`src/rtl/feedback_pkg.sv`:
```
// Shared definitions for the feedback_tracker block.
//   MODE_TRACK / MODE_ACC : encoding of the 'mode' input
//   clog2                 : ceiling log2 used to size index and shift ports
//   sat_or_wrap           : folds a wide signed result back into a WIDTH-bit
//                           range, either clamping or keeping the low bits
package feedback_pkg;

    localparam logic MODE_TRACK = 1'b0;
    localparam logic MODE_ACC   = 1'b1;

    // Smallest r with 2**r >= value (0 for value <= 1).
    function automatic int clog2(input int value);
        int result;
        result = 0;
        for (int i = 0; i < 31; i++) begin
            if ((1 << i) < value) begin
                result = i + 1;
            end
        end
        return result;
    endfunction

    // The result is returned sign-extended to 64 bits; callers keep the low
    // 'width' bits. Width-independent so one function serves every instance.
    function automatic logic signed [63:0] sat_or_wrap(
        input logic signed [63:0] value,
        input int                 width,
        input int                 saturate
    );
        logic signed [63:0] max_v;
        logic signed [63:0] min_v;
        logic signed [63:0] result;
        max_v = (64'sd1 <<< (width - 1)) - 64'sd1;
        min_v = -(64'sd1 <<< (width - 1));
        if (saturate != 0 && value > max_v) begin
            result = max_v;
        end else if (saturate != 0 && value < min_v) begin
            result = min_v;
        end else begin
            // Drop the bits above 'width' and re-extend from the new sign bit.
            result = (value <<< (64 - width)) >>> (64 - width);
        end
        return result;
    endfunction

endpackage

```
`src/rtl/feedback_tracker_alu.sv`:
```
// Combinational update datapath shared by all channels.
//   i_state : current signed state of the selected channel
//   i_data  : signed sample
//   i_mode  : MODE_TRACK (move toward sample) or MODE_ACC (integrate sample)
//   i_k     : gain exponent, clamped to MAX_SHIFT
//   o_r     : unbounded next state at WIDTH+2 bits
//   o_ovf   : o_r does not fit in the signed WIDTH range
module feedback_tracker_alu
    import feedback_pkg::*;
#(
    parameter int WIDTH     = 8,
    parameter int MAX_SHIFT = 7,
    parameter int KW        = 3
) (
    input  logic signed [WIDTH-1:0] i_state,
    input  logic signed [WIDTH-1:0] i_data,
    input  logic                    i_mode,
    input  logic [KW-1:0]           i_k,
    output logic signed [WIDTH+1:0] o_r,
    output logic                    o_ovf
);

    logic signed [WIDTH:0] w_s_ext;
    logic signed [WIDTH:0] w_d_ext;
    logic signed [WIDTH:0] w_e;
    logic signed [WIDTH:0] w_d;
    logic [KW-1:0]         w_k;

    assign w_s_ext = {i_state[WIDTH-1], i_state};
    assign w_d_ext = {i_data[WIDTH-1], i_data};

    // A WIDTH+1 bit difference of two WIDTH-bit values cannot overflow.
    assign w_e = (i_mode == MODE_ACC) ? w_d_ext : (w_d_ext - w_s_ext);

    assign w_k = (int'(i_k) > MAX_SHIFT) ? KW'(MAX_SHIFT) : i_k;

    // Arithmetic shift floors toward -inf, so -1 >>> k stays -1.
    assign w_d = w_e >>> w_k;

    assign o_r = {w_s_ext[WIDTH], w_s_ext} + {w_d[WIDTH], w_d};

    // The top three bits must agree for the value to fit in WIDTH bits.
    // Used for both modes; tracking results simply never trip it.
    assign o_ovf = (o_r[WIDTH+1:WIDTH-1] != 3'b000) &&
                   (o_r[WIDTH+1:WIDTH-1] != 3'b111);

endmodule

```
`src/rtl/feedback_tracker.sv`:
```
// Multi-channel first-order feedback loop (smoother / integrator).
//   system1000, system1000_rstn : clock, async active-low reset
//   in_valid, in_ch, in_data    : sample strobe, channel, signed sample
//   mode, k_shift               : update mode and gain exponent per sample
//   clear                       : zero every channel state (wins over in_valid)
//   ovf_clr                     : zero the sticky overflow flags
//   out_valid, out_ch, out_data : one-cycle result strobe, channel, new state
//   ovf                         : sticky per-channel overflow flags
//
// Handshake: there is no ready. A sample is taken on any rising edge where
// in_valid=1, clear=0 and in_ch < CHANNELS; the matching result appears with
// out_valid=1 for exactly one cycle after that edge. out_ch/out_data hold
// their last values whenever out_valid=0.
module feedback_tracker
    import feedback_pkg::*;
#(
    parameter int WIDTH     = 8,
    parameter int CHANNELS  = 1,
    parameter int MAX_SHIFT = 7,
    parameter int SATURATE  = 1,
    localparam int CW = (CHANNELS > 1) ? clog2(CHANNELS) : 1,
    localparam int KW = (MAX_SHIFT > 0) ? clog2(MAX_SHIFT + 1) : 1
) (
    input  logic                    system1000,
    input  logic                    system1000_rstn,
    input  logic                    in_valid,
    input  logic [CW-1:0]           in_ch,
    input  logic signed [WIDTH-1:0] in_data,
    input  logic                    mode,
    input  logic [KW-1:0]           k_shift,
    input  logic                    clear,
    input  logic                    ovf_clr,
    output logic                    out_valid,
    output logic [CW-1:0]           out_ch,
    output logic signed [WIDTH-1:0] out_data,
    output logic [CHANNELS-1:0]     ovf
);

    logic signed [WIDTH-1:0] r_state [CHANNELS];

    logic                    w_in_range;
    logic                    w_accept;
    logic [CW-1:0]           w_idx;
    logic signed [WIDTH-1:0] w_s;
    logic signed [WIDTH+1:0] w_r;
    logic                    w_ovf;
    logic signed [WIDTH-1:0] w_new;
    logic [CHANNELS-1:0]     w_ovf_set;

    assign w_in_range = (int'(in_ch) < CHANNELS);
    assign w_accept   = in_valid && w_in_range && !clear;

    // Out-of-range indices never reach the array.
    assign w_idx = w_in_range ? in_ch : '0;

    // Read straight from the array so a sample right after a write to the
    // same channel sees the new value.
    assign w_s = r_state[w_idx];

    feedback_tracker_alu #(
        .WIDTH     (WIDTH),
        .MAX_SHIFT (MAX_SHIFT),
        .KW        (KW)
    ) u_alu (
        .i_state (w_s),
        .i_data  (in_data),
        .i_mode  (mode),
        .i_k     (k_shift),
        .o_r     (w_r),
        .o_ovf   (w_ovf)
    );

    assign w_new = WIDTH'(sat_or_wrap(64'(w_r), WIDTH, SATURATE));

    always_comb begin
        w_ovf_set = '0;
        if (w_accept && w_ovf) begin
            w_ovf_set[w_idx] = 1'b1;
        end
    end

    always_ff @(posedge system1000 or negedge system1000_rstn) begin
        if (!system1000_rstn) begin
            for (int i = 0; i < CHANNELS; i++) begin
                r_state[i] <= '0;
            end
            out_valid <= 1'b0;
            out_ch    <= '0;
            out_data  <= '0;
        end else if (clear) begin
            for (int i = 0; i < CHANNELS; i++) begin
                r_state[i] <= '0;
            end
            out_valid <= 1'b0;
        end else if (w_accept) begin
            r_state[w_idx] <= w_new;
            out_valid      <= 1'b1;
            out_ch         <= in_ch;
            out_data       <= w_new;
        end else begin
            out_valid <= 1'b0;
        end
    end

    // A new overflow outranks ovf_clr on its own channel.
    always_ff @(posedge system1000 or negedge system1000_rstn) begin
        if (!system1000_rstn) begin
            ovf <= '0;
        end else begin
            ovf <= (ovf_clr ? '0 : ovf) | w_ovf_set;
        end
    end

endmodule
```
`config.mk`:
```
export PLATFORM = ihp-sg13g2
export DESIGN_NAME = feedback_tracker
export DESIGN_NICKNAME = d
export VERILOG_FILES = /design/src/rtl/feedback_pkg.sv /design/src/rtl/feedback_tracker_alu.sv /design/src/rtl/feedback_tracker.sv
export SDC_FILE = /design/constraint.sdc
export NUM_CORES = 1
export LEC_CHECK = 0
export BUFFER_PORTS_ARGS = -buffer_cell sg13g2_buf_4
export CORE_MARGIN = 20
export CORE_UTILIZATION = 30
export CTS_BUF_LIST = sg13g2_buf_8
export CTS_CLUSTER_DIAMETER = 150
export CTS_CLUSTER_SIZE = 6
export DETAILED_ROUTE_END_ITERATION = 16
export MAX_ROUTING_LAYER = Metal4
export SLEW_MARGIN = 0
export SYNTH_ARGS = -nofsm -noshare
export SYNTH_HDL_FRONTEND = slang
export SYNTH_SLANG_ARGS = --single-unit
```
`constraint.sdc`:
```
create_clock -name system1000 -period 4.8 [get_ports system1000]
set_input_delay 0.48 -clock system1000 [delete_from_list [all_inputs] [get_ports system1000]]
set_output_delay 0.48 -clock system1000 [all_outputs]
set_load 0.01 [all_outputs]
```
==> run metrics, run 1 <==
post-DR wirelength/cell 25.79 um; Worst Hold Class flip-flop to flip-flop; Post-CTS Setup Inserts 0; cell count after synthesis 395; total track usage 7.033%; synthesized area 0.004937 mm2; area growth from synthesis to layout 4.263%; critical path class input pin to flip-flop; # DRC 0; total CTS buffers 5; CP Launch Type input pin; core area 0.01593 mm2; Worst slew margin 83.45%; Via-to-Cell Ratio 6.893; library cells used by synthesis 40; crit-path max cell delay 0.43 ns; hpwl dp 8910 um; overall power consumption 0.6185 mW; Syn. warnings 1; post-synthesis sequential area ratio 18.85%; Max Slew Vio Count 0; Maximum Capacitance Violations 0; CTS tree built; fraction of layout cells with a size suffix above 1 12.83%; CP Data Arrival Time 3.75 ns; Pre-antenna DRT Iters 5; Core Rows 33; Post-Syn Nets 413; IO Pins 29; CTS Root Buffer Type buf_8; GPL Wtd Cong 0.5787; most common cell in the synthesized netlist o21ai_1; TritonCTS Sinks 19; syn avg cell area 12.50 um2; status finished, final reports clean; Final setup viols 0; Initial DRC Count 180; worst-margin pin slew 0.4149 ns; max frequency 267.9 MHz; initial antenna violation count 0; Slowest cell on crit path a221oi_1; CP cell instances buf_4 -> inv_1 -> a221oi_1 -> o21ai_1 -> a221oi_1 -> nor3_1 -> and3_1 -> o21ai_1 -> and2_1 -> nand3b_1 -> a21o_1 -> a221oi_1 -> o21ai_1 -> buf_1 -> buf_1 -> o21ai_1 -> a21o_1; number of max-fanout violations in the final report 0; Reg power frac 42.2%; n_taps 0; grt ovf 0; Post-Route WL 10650 um; clock-pin slew on the worst setup and hold paths 0.02 ns; pwr/cell area 120.2 mW/mm2; Yosys top cell by area dfrbpq_1; Final Hold Fails 0; fin crit share 77.78%; Logic pwr share 38.8%; # H-tree levels 2; post-cts sizing count 0; Pleak 691.2 nW; clock share of power 19.1%; Crit path top cell by count o21ai_1; top-area cell type share of the netlist area 18.85%; ranking of synthesized cells by area dfrbpq_1, a21o_1, xnor2_1; RSZ-0062 raised after global routing false; required time worst endpoint 4.82 ns; Die ar. 0.02832 mm2; most instantiated cells after synthesis o21ai_1, nor2_1, a21o_1, xnor2_1; VDD IR-drop max 0.002165 V; total vias in the final route 2847; FF+latch count, synth 19; Int Pwr 0.4335 mW; min Tclk post-route 3.733 ns; pin count of the biggest net entering global routing 9; Die Span Y 168.3 um; clock skew 0.001440 ns; Top FF cell, synth dfrbpq_1; die width 168.3 um; CTS Hold Buffers Added 0; Initial Utilization 31.00%; Worst-Skew Late Latency 0.14 ns; NumNets Final 432; Psw 0.1844 mW; Crit. End Element flip-flop; Antenna Nets Post-Route 0; switching portion of total power 29.81%; crit path max fanout 8; CTS max path bufs 2; setup_tns 0 ns; ANT cells 0; first-pass GRT wire length 17090 um; vias in the first global route 2709; fin util 32.32%; I/O Buffers 28
## path summary, 6_finish.rpt
path / slack (ns) / cells after the start / endpoint / from
max: 1.07 / 17 / r_state[1] / in_data[2]
min reg2reg: 0.27 / 1 / out_ch / out_ch
min in group asynchronous: 0.53 / 1 / out_data[5] / system1000_rstn
max reg2reg: 1.19 / 16 / r_state[1] / r_state[0]
min: 0.27 / 1 / out_ch / out_ch
max in group asynchronous: 3.97 / 2 / ovf / system1000_rstn
## area by class of cell
class | count | area [um2]
Timing Repair Buffer | 50 | 566.1
Fill cell | 1097 | 10780
Clock buffer | 5 | 117.9
Multi-Input combinational cell | 319 | 3424
Inverter | 19 | 103.4
Sequential cell | 19 | 930.8
Clock inverter | 1 | 5.443
## critical path, delay by kind of cell
family | cells | cell delay, ns
AND/OR/NAND/NOR | 4 | 0.54
buffers and inverters | 4 | 0.55
AO/OA/AOI/OAI | 9 | 2.17
## state kept, by name, summed over array words and instances, names as in the netlist
signal     flops
ovf            1
out_data       8
r_state        8
out_ch         1
out_valid      1
## per-stage QoR
step                setup slack (ns)  instances  hold WS, ns  area [um2]
global route                  0.7032        413       0.2839        5147
finish                         1.067        413       0.2732        5147
detailed placement            0.9756        407       0.2730        5024
global placement               1.106        407       0.2673        5024
floorplan                      1.987        395       0.2811        4937
CTS                            1.132        413       0.2792        5147
## power by group through the flow
stage / Sequential, mW / Combinational, mW / Clock (mW)
after floorplan: 0.260 / 0.183 / 0
after global placement: 0.262 / 0.234 / 0
after detailed placement: 0.263 / 0.238 / 0
after CTS: 0.261 / 0.239 / 0.120
after global routing: 0.263 / 0.263 / 0.126
final: 0.261 / 0.240 / 0.118
## cell usage in the layout (no fill, tap or decap), types with 2 or more instances in the layout
cell type  count
a21o_1        27
a21oi_1       18
a21oi_2       10
a221oi_1      20
a22oi_1        2
and2_1        13
and3_1         5
and4_1         2
buf_1         22
buf_4         28
buf_8          5
dfrbpq_1      19
inv_1         20
mux2_1        10
nand2_1       20
nand2b_1      19
nand2b_2       2
nand3_1       14
nand3b_1       4
nand4_1        6
nor2_1        35
nor2b_1        8
nor3_1        13
nor4_1         4
o21ai_1       36
or2_1         11
or4_1          5
xnor2_1       23
xor2_1         3
## layer usage
metal   track usage, %  part of all wire [%]  wire length [um]
Metal2           13.54                    54              5757
Metal3           7.347                    41              4333
Metal4          0.1128                   5.3               562
Metal5               -                     0                 0
## cell families after synthesis
| logic type | share of synthesized area [%] |
|---|---|
| AO/OA/AOI/OAI | 26.42 |
| flip-flops | 18.85 |
| multiplexers | 3.675 |
| XOR/XNOR | 7.644 |
| AND/OR/NAND/NOR | 31.61 |
| buffers and inverters | 11.80 |
Note: power is estimated with default switching activity, not from simulation.
==> run 2, diff against run 1 <==
- clock period: 4.8 -> 3.63 ns (I/O delays scaled with it)
==> run 2 against run 1 <==
Against the previous run: first-iteration DRC count decreased by 9.4%; sequential cell count did not move; register-to-register slack lost 0.86 ns; global-route usage down 0.13 points; clock skew barely moved; non-clock buffer count grew 1; sequential share of layout area down 0.089 points; combinational power rose by 32%; clock power is 32% higher.
==> run metrics, run 2 (synthesized netlist as in run 1, its figures left out) <==
vias in the first global route 2799 (was 2709); TritonCTS Sinks 19 (unchanged); Logic pwr share 38.8% (about the same); CTS Hold Buffers Added 0 (unchanged); area growth from synthesis to layout 4.778% (was 4.263%); required time worst endpoint 3.65 ns (was 4.82 ns); setup_tns 0 ns (unchanged); I/O Buffers 28 (unchanged); Final Hold Fails 0 (unchanged); RSZ-0062 raised after global routing false (unchanged); crit path max fanout 8 (unchanged); clock-pin slew on the worst setup and hold paths 0.02 ns (about the same); worst-margin pin slew 0.3997 ns (was 0.4149 ns); Max Slew Vio Count 0 (unchanged); Post-Route WL 10480 um (was 10650 um); hpwl dp 8754 um (was 8910 um); clock share of power 19.1% (about the same); grt ovf 0 (unchanged); max frequency 299.2 MHz; Reg power frac 42.2% (about the same); VDD IR-drop max 0.004664 V (was 0.002165 V); Final setup viols 0 (unchanged); Pleak 693.0 nW (was 691.2 nW); CP Data Arrival Time 3.37 ns (was 3.75 ns); Seq. cell area 930.8 um2 (unchanged); total vias in the final route 2817 (was 2847); total track usage 6.902% (was 7.033%); # H-tree levels 2 (unchanged); # DRC 0 (unchanged); area occupied by multi-input gates 0.003424 mm2 (unchanged); GPL Wtd Cong 0.6066 (was 0.5787); Int Pwr 0.5742 mW (was 0.4335 mW); ANT cells 0 (unchanged); pin count of the biggest net entering global routing 9 (unchanged); Worst-Skew Late Latency 0.14 ns (about the same); Initial Utilization 31.00% (unchanged); CTS Root Buffer Type buf_8 (unchanged); fin worst setup slack 0.2875 ns (was 1.067 ns); top flop regs out_data x8, r_state x8 (unchanged); first-pass GRT wire length 16700 um (was 17090 um); Cell Area, Placed 0.005049 mm2 (was 0.005024 mm2); Die Span Y 168.3 um (unchanged); design area 0.005173 mm2 (was 0.005147 mm2); WHS 0.2728 ns (was 0.2732 ns); Psw 0.2430 mW (was 0.1844 mW); Initial DRC Count 163 (was 180); Placed Cells incl. Taps 408 (was 407); CTS tree built (unchanged); total CTS buffers 5 (unchanged); Maximum Capacitance Violations 0 (unchanged); most common cell after layout, fill and taps aside o21ai_1 (unchanged); clock skew 0.001823 ns (was 0.001440 ns); fin crit share 92.08%; NumNets Final 433 (was 432); CTS max path bufs 2 (unchanged); core area 0.01593 mm2 (unchanged); Post-CTS Setup Inserts 0 (unchanged); Pre-antenna DRT Iters 4 (was 5); IO Pins 29 (unchanged); Die ar. 0.02832 mm2 (unchanged); status finished, final reports clean (unchanged); n_taps 0 (unchanged); min Tclk post-route 3.343 ns; CP Launch Type input pin (unchanged); Crit. End Element flip-flop (unchanged); Worst Hold Class flip-flop to flip-flop (unchanged); final non-filler cell total 414 (was 413); fraction of layout cells with a size suffix above 1 13.29% (was 12.83%); switching portion of total power 29.71% (was 29.81%); Worst slew margin 84.06% (was 83.45%); Antenna Nets Post-Route 0 (unchanged); die width 168.3 um (unchanged); post-cts sizing count 0 (unchanged); dpl ws 0.1877 ns (was 0.9756 ns); critical path class input pin to flip-flop (unchanged); Core Rows 33 (unchanged); Via-to-Cell Ratio 6.804 (was 6.893); post-DR wirelength/cell 25.32 um (was 25.79 um); number of fill cells 1084 (was 1097); number of max-fanout violations in the final report 0 (unchanged); pwr/cell area 158.1 mW/mm2 (was 120.2 mW/mm2); commonest non-fill, non-tap cells in the layout o21ai_1, nor2_1, buf_4 (unchanged); initial antenna violation count 0 (unchanged)
## run 2: changes by cell type in the layout (fill, tap and decap cells not counted)
cell / before / now
buf_1: 22 / 21
buf_2: 0 / 1
buf_8: 5 / 6
## run 2: per-layer routing
| metal | global-route usage, % | wire length, um | vias up |
|---|---|---|---|
| Metal1 | - | - | 1434 |
| Metal2 | 13.19 | 5668 | 1300 |
| Metal3 | 7.372 | 4291 | 83 |
| Metal4 | 0 | 523 | 0 |
| Metal5 | - | 0 | - |
## run 2: worst max-delay path: stages
cell and delay, ns:
buf_4 0.08, inv_1 0.08, a221oi_1 0.26, o21ai_1 0.24, a221oi_1 0.39, nor3_1 0.11
and3_1 0.11, o21ai_1 0.23, nand3_1 0.21, a21oi_1 0.12, o21ai_1 0.08, a221oi_1 0.37
o21ai_1 0.34, buf_8 0.16, o21ai_1 0.11, a21o_1 0.12
## run 2: power by group through the flow
stage	Sequential, mW	Combinational, mW	Clock (mW)
3_3_place_gp	0.347	0.312	0
5_1_grt	0.349	0.348	0.169
4_1_cts	0.346	0.317	0.159
2_1_floorplan	0.344	0.242	0
6_report	0.345	0.317	0.156
3_5_place_dp	0.348	0.316	0
## run 2: worst paths after layout
path | from | depth (start not counted) | slack, ns | to
max | in_data[2] | 16 | 0.29 | r_state[3]
min in group asynchronous | system1000_rstn | 1 | 0.41 | out_data[3]
max in group asynchronous | system1000_rstn | 2 | 2.93 | out_data[0]
max reg2reg | r_state[0] | 15 | 0.33 | r_state[3]
min | out_ch | 1 | 0.27 | out_ch
min reg2reg | out_ch | 1 | 0.27 | out_ch
## run 2: cell type report
cell class                 instances  area share, %
multi-input combinational        319          66.19
sequential                        19          17.99
timing repair buffer              51          11.43
clock inverter                     1         0.1052
inverter                          19          1.999
clock buffer                       5          2.280
## run 2: per-stage QoR
stage          total power, mW  util (%)
6_report                0.8179     32.48
4_1_cts                 0.8216     32.48
3_3_place_gp            0.6593     31.70
2_1_floorplan           0.5862         -
3_5_place_dp            0.6640     31.70
5_1_grt                 0.8655     32.48
